==> config.mk <==
export PLATFORM = ihp-sg13g2
export DESIGN_NAME = adder_req_issuer
export DESIGN_NICKNAME = d
export VERILOG_FILES = /design/src/rtl/adder_req_issuer_pkg.sv /design/src/rtl/adder_req_issuer_sync_2ff.sv /design/src/rtl/adder_req_issuer.sv
export SDC_FILE = /design/constraint.sdc
export NUM_CORES = 1
export LEC_CHECK = 0
export BUFFER_PORTS_ARGS = -buffer_cell sg13g2_buf_1
export CORE_MARGIN = 20
export CORE_UTILIZATION = 40
export CTS_BUF_LIST = sg13g2_buf_16
export DETAILED_ROUTE_END_ITERATION = 6
export HOLD_SLACK_MARGIN = 0.03
export PLACE_DENSITY = 0.6
export SLEW_MARGIN = 5
export SYNTH_ARGS = -nofsm -noshare
export SYNTH_HDL_FRONTEND = slang
export SYNTH_SLANG_ARGS = --single-unit
export TNS_END_PERCENT = 10
==> constraint.sdc <==
create_clock -name clk -period 2.35 [get_ports clk]
set_input_delay 0.235 -clock clk [delete_from_list [all_inputs] [get_ports clk]]
set_output_delay 0.235 -clock clk [all_outputs]
set_load 0.01 [all_outputs]
==> src/rtl/adder_req_issuer_pkg.sv <==
// Shared types and defaults for the adder request issuer.
package adder_issuer_pkg;
  localparam int DEF_DW      = 1;
  localparam int DEF_DEPTH   = 4;
  localparam int DEF_TIMEOUT = 16;
  localparam int CNT_W       = 8;

  typedef enum logic [1:0] {IDLE, REQ, WAIT_DONE} state_t;
endpackage

==> src/rtl/adder_req_issuer_sync_2ff.sv <==
// Two-flop synchronizer, reset to zero.
module sync_2ff #(
  parameter int W = 1
) (
  input  logic         i_clk,
  input  logic         i_rst,
  input  logic [W-1:0] i_d,
  output logic [W-1:0] o_q
);
  logic [W-1:0] r_meta;
  logic [W-1:0] r_sync;

  always_ff @(posedge i_clk or posedge i_rst) begin
    if (i_rst) begin
      r_meta <= '0;
      r_sync <= '0;
    end else begin
      r_meta <= i_d;
      r_sync <= r_meta;
    end
  end

  assign o_q = r_sync;
endmodule

==> src/rtl/adder_req_issuer.sv <==
// Buffers operand pairs and issues them one at a time on the req/busy handshake,
// aborting a request that the consumer never accepts.
module adder_req_issuer
  import adder_issuer_pkg::*;
#(
  parameter int DW      = DEF_DW,
  parameter int DEPTH   = DEF_DEPTH,
  parameter int TIMEOUT = DEF_TIMEOUT
) (
  input  logic             clk,
  input  logic             rst,
  input  logic             in_valid,
  output logic             in_ready,
  input  logic [DW-1:0]    in_a,
  input  logic [DW-1:0]    in_b,
  output logic             req,
  output logic [DW-1:0]    a,
  output logic [DW-1:0]    b,
  input  logic             busy,
  output logic [CNT_W-1:0] issued_cnt,
  output logic             err_timeout,
  output logic             idle
);
  localparam int AW = $clog2(DEPTH);
  localparam int PW = AW + 1;
  localparam int TW = $clog2(TIMEOUT);

  logic [2*DW-1:0] r_mem [DEPTH];
  logic [PW-1:0]   r_wr_ptr;
  logic [PW-1:0]   r_rd_ptr;
  state_t          r_state;
  logic            r_req;
  logic [DW-1:0]   r_a;
  logic [DW-1:0]   r_b;
  logic [TW-1:0]   r_tcnt;
  logic [CNT_W-1:0] r_cnt;
  logic            r_err;

  logic w_busy_s;
  logic w_full;
  logic w_empty;
  logic w_push;

  sync_2ff #(.W(1)) u_busy_sync (
    .i_clk (clk),
    .i_rst (rst),
    .i_d   (busy),
    .o_q   (w_busy_s)
  );

  // Extra pointer bit separates full from empty once the pointers wrap.
  assign w_empty = (r_wr_ptr == r_rd_ptr);
  assign w_full  = (r_wr_ptr[AW] != r_rd_ptr[AW]) &&
                   (r_wr_ptr[AW-1:0] == r_rd_ptr[AW-1:0]);
  assign w_push  = in_valid && !w_full;

  always_ff @(posedge clk) begin
    if (w_push) r_mem[r_wr_ptr[AW-1:0]] <= {in_a, in_b};
  end

  always_ff @(posedge clk or posedge rst) begin
    if (rst) r_wr_ptr <= '0;
    else if (w_push) r_wr_ptr <= r_wr_ptr + PW'(1);
  end

  // The head entry stays in the FIFO while requested; it leaves on accept or abort.
  always_ff @(posedge clk or posedge rst) begin
    if (rst) begin
      r_state  <= IDLE;
      r_req    <= 1'b0;
      r_a      <= '0;
      r_b      <= '0;
      r_tcnt   <= '0;
      r_rd_ptr <= '0;
      r_cnt    <= '0;
      r_err    <= 1'b0;
    end else begin
      case (r_state)
        IDLE: begin
          if (!w_empty && !w_busy_s) begin
            r_state    <= REQ;
            r_req      <= 1'b1;
            {r_a, r_b} <= r_mem[r_rd_ptr[AW-1:0]];
            r_tcnt     <= '0;
          end
        end
        REQ: begin
          if (w_busy_s) begin
            r_state  <= WAIT_DONE;
            r_req    <= 1'b0;
            r_rd_ptr <= r_rd_ptr + PW'(1);
            r_cnt    <= r_cnt + CNT_W'(1);
          end else if (r_tcnt == TW'(TIMEOUT - 1)) begin
            r_state  <= IDLE;
            r_req    <= 1'b0;
            r_rd_ptr <= r_rd_ptr + PW'(1);
            r_err    <= 1'b1;
          end else begin
            r_tcnt <= r_tcnt + TW'(1);
          end
        end
        WAIT_DONE: begin
          if (!w_busy_s) r_state <= IDLE;
        end
        default: r_state <= IDLE;
      endcase
    end
  end

  assign in_ready    = !w_full;
  assign req         = r_req;
  assign a           = r_a;
  assign b           = r_b;
  assign issued_cnt  = r_cnt;
  assign err_timeout = r_err;
  assign idle        = (r_state == IDLE) && w_empty;
endmodule

======== Word level (Yosys, flattened, before mapping) ========
Memory sizes are Yosys's and may differ from the RTL's. A register that Yosys moved wholly into a read port is not among the register bits.
Cells that the tools add are included.
word-level totals
  register bits ........................... 24
  memory bits (writable) .................. 8
  input port bits ......................... 6
  output and inout bits ................... 14
  word-level logic and storage cells ...... 60
  memories ................................ 1
cells by class
  $add $sub $neg .......................... 4
  equal/unequal tests ..................... 11
  multiplexer cells ....................... 17
  bitwise gates (word level) .............. 1
  reduce and logical (&&, ||, !) cells .... 17
memory list
  name   depth  width  rd ports  clocked after Yosys merged registers in  wr ports  RTL line                RTL
  r_mem  4      2      1         1                                        1         adder_req_issuer.sv:28  logic [2*DW-1:0] r_mem [DEPTH];
operators by type and width
  cell                   count
  $mux W4                3
  $reduce_and A3 Y1      3
  $add A8 B1 Y8 const B  1
  $mux W2                4
  $ne A2 B2 Y1 const B   4
  $pmux W4 S2            1
  $add A3 B1 Y3 const B  2
  $mux W3                2
  $pmux W2 S3            1
  $reduce_and A2 Y1      3
  $mux W1                5
  $add A4 B1 Y4 const B  1
  $eq A4 B4 Y1 const B   1
  $logic_and A1 B1 Y1    4
  $reduce_and A4 Y1      1
  $reduce_bool A2 Y1     2
  $eq A3 B3 Y1           1
  $logic_not A1 Y1       3
  $ne A3 B2 Y1 const B   1
  $eq A2 B1 Y1 const B   1
  $eq A2 B2 Y1           1
  $eq A2 B2 Y1 const B   1
  $logic_not A2 Y1       1
  $pmux W1 S2            1
  other kinds (2)        2

======== Depth between registers and ports, before layout ========
Gate-level depths: netlist of the first run.
  depth in word-level cells ............... 6
  mapped depth ............................ 6
  gate-level depth less buffers ........... 4

======== Hierarchy ========
From an unflattened synthesis of the first run, not the netlist that was laid out.
second synthesis, totals
  cell total of the unflattened synthesis .. 130
  area, all modules ....................... 2812.3 um^2
by module, submodules not included
  module            times used  cells an instance  area an instance (um^2)  sequential area each (um^2)
  adder_req_issuer  1           127                2707.0                   1567.6
  sync_2ff          1           3                  105.2                    98.0

======== Worst setup path before layout of the first run ========
No wires, ideal clock.
  kind .................................... register to register
  start ................................... reg r_rd_ptr[0]
  end ..................................... mem r_mem[3][0] (netlist name)
  setup time .............................. 0.122 ns
  data arrival time ....................... 0.851 ns
  required time ........................... 2.228 ns
  setup slack ............................. 1.377 ns
  stages on the path, launching flop included .. 7
  buffers on the path ..................... 2
  clock period less this slack ............ 0.973 ns
  cell sequence ........................... dfrbpq_1 buf_8 xnor2_1 and3_1 buf_4 nor3_2 mux2_1
between the ends
  word-level cells in the longest chain between the ends .. 6
RTL lines
  element                        RTL line                RTL
  from (decl)                    adder_req_issuer.sv:30  logic [PW-1:0] r_rd_ptr;
  from (signal assigned)         adder_req_issuer.sv:91  r_rd_ptr <= r_rd_ptr + PW'(1);
  from (signal assigned)         adder_req_issuer.sv:96  r_rd_ptr <= r_rd_ptr + PW'(1);
  $eq A2 B2 Y1                   adder_req_issuer.sv:54  (r_wr_ptr[AW-1:0] == r_rd_ptr[AW-1:0]);
  $logic_and A1 B1 Y1            adder_req_issuer.sv:53  assign w_full = (r_wr_ptr[AW] != r_rd_ptr[AW]) &&
  $logic_not A1 Y1               adder_req_issuer.sv:55  assign w_push = in_valid && !w_full;
  $logic_and A1 B1 Y1            adder_req_issuer.sv:55
  $mux W1                        adder_req_issuer.sv:58  if (w_push) r_mem[r_wr_ptr[AW-1:0]] <= {in_a, in_b};
  $mux W1 (not written as such)  adder_req_issuer.sv:58
  to (decl)                      adder_req_issuer.sv:28
Every way passes these cells.

======== Final worst setup path of the first run ========
  start ................................... reg r_rd_ptr[0]
  end ..................................... out in_ready
between the ends
  word-level cells in the longest chain between the ends .. 3
RTL lines
  element              RTL line                 RTL
  $eq A2 B2 Y1         adder_req_issuer.sv:54
  $logic_and A1 B1 Y1  adder_req_issuer.sv:53
  $logic_not A1 Y1     adder_req_issuer.sv:110  assign in_ready = !w_full;
  to (decl)            adder_req_issuer.sv:13   output logic in_ready,
Every way passes these cells.

==> summary.txt, run 1 <==
Status
  – Run status: finished, final reports clean

STA
  – Period utilization: 53.2%
  – Max-fanout violation count: 0
  – Clock Skew: 0.00296 ns
  – Final TNS setup: 0 ns
  – Final setup vio count: 0
  – Actual slew at the worst max-slew pin: 0.285 ns
  – Hold Violations, Final: 0
  – Max Clk Rate: 800 MHz
  – Slew Viols, Final: 0
  – RSZ-0062 raised after global routing: false
  – Final critical-path required period: 1.25 ns
  – Slew margin rel.: 88.6%

Clock network
  – Total number of H-tree levels: 3
  – CTS tree: done
  – Total CTS buffers: 9
  – Max Root-Sink Buffers: 2
  – Root Driver: buf_16
  – CTS resizes: 0
  – Worst-path clk slew: 0.02 ns
  – Post-CTS Setup Inserts: 0
  – Hold_buf cts: 0
  – Worst skew pair latency: 0.16 ns
  – CTS sink count: 34

Floorplan
  – Initial core utilization: 42.8%
  – Die area: 15500 sq um
  – Tap cells: 0
  – # rows: 21
  – Boundary Pins: 20
  – Die Y: 124 microns
  – Core Footprint: 6670 sq um
  – Die X: 124 microns

GRT
  – Initial antenna violation count: 0
  – Vias in the first global route: 1074
  – Global-route wire length before repair: 6850 microns
  – Global route overflow: 0
  – Largest net degree at the start of global routing: 9
  – GRT Util Overall: 4.08%

Routing
  – # DRC: 0
  – Post-DR vias/cell: 5.73
  – Detailed-route via count: 985
  – ANT nets after route: 0
  – Routed WL: 4210 microns
  – Total iterations of the first detailed-routing run: 4
  – Routed len/inst: 24.4 microns
  – DR iter-0 viols: 40

Yosys
  – Post-Syn Area: 2860 sq um
  – Sequential share of the synthesized area: 58.3%
  – Top cells by area, synth: dfrbpq_1 (58%), mux2_1 (7.0%), xnor2_1 (6.1%)
  – Yosys warning count: 1
  – Compound-cell area share of the yosys netlist: 4.19%
  – Post-synthesis mux area share: 9.66%
  – Yosys top cell by area: dfrbpq_1
  – Netlist cell types: 27
  – Largest family of logic cells by synthesized area: simple AND/OR/NAND/NOR gates
  – Average cell area after synthesis: 22.0 sq um
  – Simple-gate share of the synthesized area: 14.5%
  – XOR/XNOR Fraction of Synth Area: 8.64%
  – Post-Syn Instances: 130
  – Top-area cell type share of the netlist area: 58.3%
  – Ys flop type: dfrbpq_1
  – #FFs+latches synth: 34

Cells and area
  – Layout cell share with drive strength beyond 1: 8.72%
  – Fin util: 51.8%
  – Commonest non-fill, non-tap cell in the layout: dfrbpq_1
  – P&R area growth vs syn: 20.9%
  – # nets final: 174
  – Post-Layout Cell Count: 172
  – Antenna diodes: 0
  – Most frequent cells in the layout: dfrbpq_1 (34), buf_1 (23), inv_1 (18), xnor2_1 (12), mux2_1 (11)
  – Final Instance Area: 3450 sq um

Placement
  – Placer congestion estimate: 0.486
  – Placed Cells: 157
  – DP HPWL: 3160 microns
  – Placed Area: 3010 sq um
  – IO buf count: 19

Critical path
  – Crit path kind: register to output port
  – Worst Path Max Fanout: 7
  – CP Data Required Time: 2.12 ns
  – CP Buf/Inv Count: 2
  – Largest stage delay, worst path: 0.27 ns
  – Crit end category: output port
  – CP Cell Sequence: xnor2_1, and3_1, inv_1, buf_1
  – Crit path DAT: 1.02 ns
  – Crit start category: register
  – CP delay by family, top: flip-flops
  – Slowest cell on crit path: dfrbpq_1

Pwr
  – Worst vdd ir: 0.00678 V
  – Leak: 224 nW
  – Pwr/cell area: 721 nW/um^2

Worst hold path
  – Min-Delay Path Class: input pin to register

Flow run
  – Number of max-cap violations: 0
==> where the power goes <==
group	internal, mW	switching, mW
combinational	0.260	0.217
clock	0.563	0.204
sequential	1.10	0.143
==> worst register-to-register path, delay by kind of cell, from the launching register on <==
family / cells / stage delay, ns
flops: 1 / 0.27
xor+xnor: 1 / 0.15
mux: 1 / 0.21
simple gates: 2 / 0.40
==> registers in the layout, summed over array words and instances, names as in the netlist <==
register            count
u_busy_sync.r_meta      1
issued_cnt              8
a                       1
u_busy_sync.o_q         1
r_tcnt                  4
r_rd_ptr                3
b                       1
r_state                 2
r_mem                   8
err_timeout             1
r_wr_ptr                3
req                     1
==> synth_stat cells (4+ instances only) <==
master and instances:
nand4_1 6, a21o_1 4, inv_1 12, xor2_1 5, nand3_1 4, xnor2_1 12, dfrbpq_1 34, nor2_1 6
mux2_1 11, nand2_1 6
==> per-layer routing <==
layer   wire length, microns  track usage (%)
Metal2                  2340             10.7
Metal3                  1820             6.19
Metal4                    44                0
Metal5                     0                0
==> path summary, 6_finish.rpt <==
kind / cells after the start / slack (ns) / end / start
min in group asynchronous: 2 / 0.34 / b / rst
worst max-delay path: 4 / 1.10 / in_ready / r_rd_ptr[0]
worst min register to register: 0 / 0.20 / u_busy_sync.o_q / u_busy_sync.r_meta
max in group asynchronous: 3 / 1.69 / r_tcnt[1] / rst
worst max register to register: 4 / 1.21 / r_mem[3][0] / r_rd_ptr[0]
worst min-delay path: 1 / 0.16 / u_busy_sync.r_meta / busy
==> stage by stage <==
step | hold WS, ns | power, mW | setup slack [ns]
2_1_floorplan | 0.184 | 1.62 | 1.38
3_3_place_gp | 0.190 | 1.71 | 1.25
3_5_place_dp | 0.192 | 1.73 | 1.22
4_1_cts | 0.158 | 2.51 | 1.09
5_1_grt | 0.158 | 2.59 | 1.06
6_report | 0.164 | 2.49 | 1.10
==> kinds of logic after synthesis <==
group           after synthesis
simple gates                 39
other cells                   1
mux                          13
flops                        34
compound gates               11
buf+inv                      15
xor+xnor                     17
==> cell type report <==
cell class                 count  area [sq um]
fill                         363          3220
sequential                    34          1670
multi-input combinational     80          1060
clock buffer                   9           408
timing repair buffer          23           167
inverter                      12          65.3
tie                            8          58.1
clock inverter                 6          32.7
(Power assumes the default switching activity.)
==> inputs of run 2 (changes only) <==
==> constraint.sdc (replaced) <==
create_clock -name clk -period 1.2 [get_ports clk]
set_input_delay 0.12 -clock clk [delete_from_list [all_inputs] [get_ports clk]]
set_output_delay 0.12 -clock clk [all_outputs]
set_load 0.01 [all_outputs]
==> summary.txt, run 2 (synthesis results as in run 1) <==
Critical path
  – Reg-to-Reg Start: r_wr_ptr[0]
  – R2r setup slk: 0.10 ns
  – Crit path DAT: 1.13 ns
  – Worst Setup EP: r_mem[3][0]
  – Crit start category: register
  – Crit end category: register
  – RR Endpoint: r_mem[3][0]
  – Critical path origin: r_wr_ptr[0]
  – Reg2Reg Depth: 4
  – Largest stage delay, worst path: 0.23 ns
  – CP Data Required Time: 1.24 ns
  – Slowest cell on crit path: dfrbpq_1
  – Worst Path Max Fanout: 7
  – CP Cell Sequence: xnor2_1, and3_1, nor3_2, mux2_1
  – Crit path kind: register to register

Worst hold path
  – Worst hold path startpoint: busy
  – Min-Delay Path Class: input pin to register

Clock network
  – CTS resizes: 0
  – CTS tree: done
  – Root Driver: buf_16
  – Total number of H-tree levels: 3
  – Hold_buf cts: 0
  – CTS sink count: 34
  – Max Root-Sink Buffers: 2
  – Post-CTS Setup Inserts: 0
  – Worst-path clk slew: 0.02 ns
  – Total CTS buffers: 9
  – Worst skew pair latency: 0.16 ns

GRT
  – GRT Util Overall: 4.40%
  – Global-route wire length before repair: 7320 microns
  – Global route overflow: 0
  – Vias in the first global route: 1135
  – Initial antenna violation count: 0
  – Largest net degree at the start of global routing: 9

STA
  – Max Clk Rate: 912 MHz
  – Final critical-path required period: 1.10 ns
  – RSZ-0062 raised after global routing: false
  – Setup ws final: 0.104 ns
  – Period utilization: 91.3%
  – Slew Viols, Final: 0
  – Actual slew at the worst max-slew pin: 0.229 ns
  – Max-fanout violation count: 0
  – Slew margin rel.: 90.8%
  – Clock Skew: 0.00179 ns
  – Hold Violations, Final: 0
  – Final TNS setup: 0 ns
  – Final setup vio count: 0

Floorplan
  – # rows: 21
  – Die X: 124 microns
  – Die area: 15500 sq um
  – Core Footprint: 6670 sq um
  – Die Y: 124 microns
  – Boundary Pins: 20
  – Initial core utilization: 42.8%
  – Tap cells: 0

Routing
  – DR iter-0 viols: 53
  – Length of routed Metal3 wiring: 1930 microns
  – Routed len/inst: 24.9 microns
  – Metal4 WL: 48 microns
  – Routed WL: 4430 microns
  – ANT nets after route: 0
  – Post-DR vias/cell: 5.98
  – Routed Metal2 length: 2450 microns
  – Total iterations of the first detailed-routing run: 4
  – # DRC: 0
  – Detailed-route via count: 1064

Placement
  – Placed Area: 3060 sq um
  – DP HPWL: 3400 microns
  – Placed Cells: 163
  – Placer congestion estimate: 0.481
  – DP Worst Slack: 0.110 ns
  – IO buf count: 19

Pwr
  – Worst vdd ir: 0.00757 V
  – Power, Total: 4.91 mW
  – Leak: 221 nW
  – Pwr/cell area: 1400 nW/um^2

Cells and area
  – Layout cell share with drive strength beyond 1: 8.43%
  – Antenna diodes: 0
  – Commonest non-fill, non-tap cell in the layout: dfrbpq_1
  – P&R area growth vs syn: 22.4%
  – Most frequent cells in the layout: dfrbpq_1 (34), buf_1 (29), inv_1 (18), xnor2_1 (12), mux2_1 (11)
  – # nets final: 180
  – Filler instances: 368
  – Post-Layout Cell Count: 178
  – Final Instance Area: 3500 sq um

Status
  – Run status: finished, final reports clean

Flow run
  – Number of max-cap violations: 0
run 2: where the power goes:
group / switching (mW) / internal (mW) / total (mW)
Clock: 0.408 / 1.10 / 1.51
Sequential: 0.261 / 2.15 / 2.42
Combinational: 0.459 / 0.526 / 0.985
Total: 1.13 / 3.78 / 4.91
run 2: worst min path at each step:
stage	endpoint	slack [ns]	cells past startpoint
floorplan	u_busy_sync.r_meta	0.15	0
global placement	u_busy_sync.o_q	0.19	0
detailed placement	u_busy_sync.o_q	0.19	0
CTS	u_busy_sync.r_meta	0.04	1
global route	u_busy_sync.r_meta	0.04	1
finish	u_busy_sync.r_meta	0.05	1
run 2: layer usage:
metal   GRT usage (%)  up-vias  share of wire [%]
Metal1              -      558                  -
Metal2           11.6      490                 55
Metal3           6.58       16                 44
Metal4              0        0                1.1
Metal5              0        -                  0
run 2: cell type report:
class | instances | area (sq um) | area share, %
Clock buffer | 9 | 408 | 11.7
Clock inverter | 6 | 32.7 | 0.934
Inverter | 12 | 65.3 | 1.87
Multi-Input combinational cell | 80 | 1060 | 30.2
Sequential cell | 34 | 1670 | 47.6
Tie cell | 8 | 58.1 | 1.66
Timing Repair Buffer | 29 | 210 | 6.02
run 2: worst max-delay path: cells and delay by family, from the launching register on:
kind / cells / cell delay [ns]
flip-flops: 1 / 0.23
XOR/XNOR: 1 / 0.15
multiplexers: 1 / 0.21
AND/OR/NAND/NOR: 2 / 0.39
run 2: through the flow:
stage,hold slack (ns),utilization [%]
6_report,0.0452,52.4
5_1_grt,0.0413,52.4
4_1_cts,0.0408,52.4
3_5_place_dp,0.189,45.8
3_3_place_gp,0.186,45.8
2_1_floorplan,0.152,-
==> inputs of run 3 (changes only) <==
--- a/config.mk
+++ b/config.mk
@@ -6,7 +6,7 @@
 export NUM_CORES = 1
 export LEC_CHECK = 0
 export BUFFER_PORTS_ARGS = -buffer_cell sg13g2_buf_1
-export CORE_MARGIN = 20
+export CORE_MARGIN = 18
 export CORE_UTILIZATION = 40
 export CTS_BUF_LIST = sg13g2_buf_16
 export DETAILED_ROUTE_END_ITERATION = 6
==> summary.txt, run 3 (synthesis results as in run 1) <==
STA
  – RSZ-0062 raised after global routing: false
  – Hold Slack: 0.0445 ns
  – Hold Violations, Final: 0
  – Final setup vio count: 0
  – Slew Viols, Final: 0
  – Actual slew at the worst max-slew pin: 0.235 ns
  – Final critical-path required period: 1.09 ns
  – Max-fanout violation count: 0
  – Clock Skew: 0.00872 ns
  – Final TNS setup: 0 ns
  – Max Clk Rate: 920 MHz
  – Period utilization: 90.6%
  – Slew margin rel.: 90.6%

Critical path
  – CP Data Required Time: 1.08 ns
  – Crit path kind: register to output port
  – Worst Path Max Fanout: 7
  – Crit start category: register
  – Crit path DAT: 0.97 ns
  – Crit end category: output port

GRT
  – Global-route wire length before repair: 6800 microns
  – Largest net degree at the start of global routing: 9
  – Initial antenna violation count: 0
  – Vias in the first global route: 1135
  – Global route overflow: 0
  – GRT Util Overall: 4.34%

Status
  – Run status: finished, final reports clean

Routing
  – Routed WL: 3990 microns
  – Detailed-route via count: 1008
  – Routed len/inst: 22.9 microns
  – # DRC: 0
  – Total iterations of the first detailed-routing run: 4
  – DR iter-0 viols: 34
  – Post-DR vias/cell: 5.79
  – ANT nets after route: 0

Floorplan
  – Boundary Pins: 20
  – Die X: 120 microns
  – Die Y: 120 microns
  – Die area: 14500 sq um
  – # rows: 22
  – Initial core utilization: 40.9%
  – Tap cells: 0
  – Core Footprint: 6990 sq um

Placement
  – Placer congestion estimate: 0.461
  – DP HPWL: 3040 microns
  – IO buf count: 19

Cells and area
  – P&R area growth vs syn: 21.4%
  – Most frequent cells in the layout: dfrbpq_1 (34), buf_1 (25), inv_1 (18), xnor2_1 (12), mux2_1 (11)
  – # nets final: 176
  – Fin util: 49.6%
  – Commonest non-fill, non-tap cell in the layout: dfrbpq_1
  – Layout cell share with drive strength beyond 1: 8.62%
  – Filler instances: 395
  – Antenna diodes: 0

Clock network
  – Worst-path clk slew: 0.02 ns
  – Total CTS buffers: 9
  – Hold_buf cts: 0
  – CTS sink count: 34
  – Post-CTS Setup Inserts: 0
  – Max Root-Sink Buffers: 2
  – CTS resizes: 0
  – Worst skew pair latency: 0.16 ns
  – CTS tree: done
  – Root Driver: buf_16
  – Total number of H-tree levels: 3

Pwr
  – Pwr/cell area: 1400 nW/um^2
  – Worst vdd ir: 0.00643 V
  – Leak: 242 nW

Flow run
  – Number of max-cap violations: 0

Worst hold path
  – Min-Delay Path Class: input pin to register
## run 3: changes by cell type in the layout (fill, tap and decap cells not counted), sizes merged
cell / change
buf: -4
## run 3: final cells by class
type                            instances  area (sq um)  area share [%]
Clock buffer                            9           408            11.8
Clock inverter                          6          32.7           0.942
Inverter                               12          65.3            1.88
Multi-Input combinational cell         80          1060            30.5
Sequential cell                        34          1670            48.0
Tie cell                                8          58.1            1.67
Timing Repair Buffer                   25           181            5.23
## run 3: per-layer routing
metal   vias up  share of wire (%)  global-route usage (%)  routed length [microns]
Metal1      552                  -                       -                        -
Metal5        -                  0                       0                        0
Metal2      450                 54                    10.9                     2170
Metal3        6                 45                    6.94                     1800
Metal4        0               0.53                       0                       21
## run 3: per-stage QoR
| step | std cells | setup slack [ns] | power, mW | instance area [sq um] |
|---|---|---|---|---|
| global placement | 159 | 0.132 | 3.37 | 3030 |
| detailed placement | 159 | 0.109 | 3.39 | 3030 |
| CTS | 174 | 0.0934 | 4.91 | 3470 |
| global route | 174 | 0.00539 | 5.10 | 3470 |
| floorplan | 137 | 0.227 | 3.17 | 2910 |
| finish | 174 | 0.113 | 4.86 | 3470 |
## run 3: path summary, 6_finish.rpt
kind | startpoint | endpoint | slack, ns | depth (start not counted)
setup / recovery | r_wr_ptr[0] | in_ready | 0.11 | 4
hold / removal | busy | u_busy_sync.r_meta | 0.04 | 1
setup reg to reg | r_wr_ptr[0] | r_mem[3][0] | 0.12 | 4
hold reg to reg | u_busy_sync.r_meta | u_busy_sync.o_q | 0.19 | 0
max in group asynchronous | rst | r_wr_ptr[2] | 0.60 | 3
min in group asynchronous | rst | issued_cnt[7] | 0.29 | 2
## run 3: worst max-delay path: stages (launching register included)
cell,delay [ns]
dfrbpq_1,0.24
xnor2_1,0.14
and3_1,0.27
inv_1,0.06
buf_1,0.09
## run 3: power by group
| part | internal, mW | switching (mW) | total (mW) |
|---|---|---|---|
| clock | 1.10 | 0.396 | 1.50 |
| sequential | 2.16 | 0.257 | 2.41 |
| combinational | 0.517 | 0.431 | 0.948 |
| total | 3.77 | 1.08 | 4.86 |
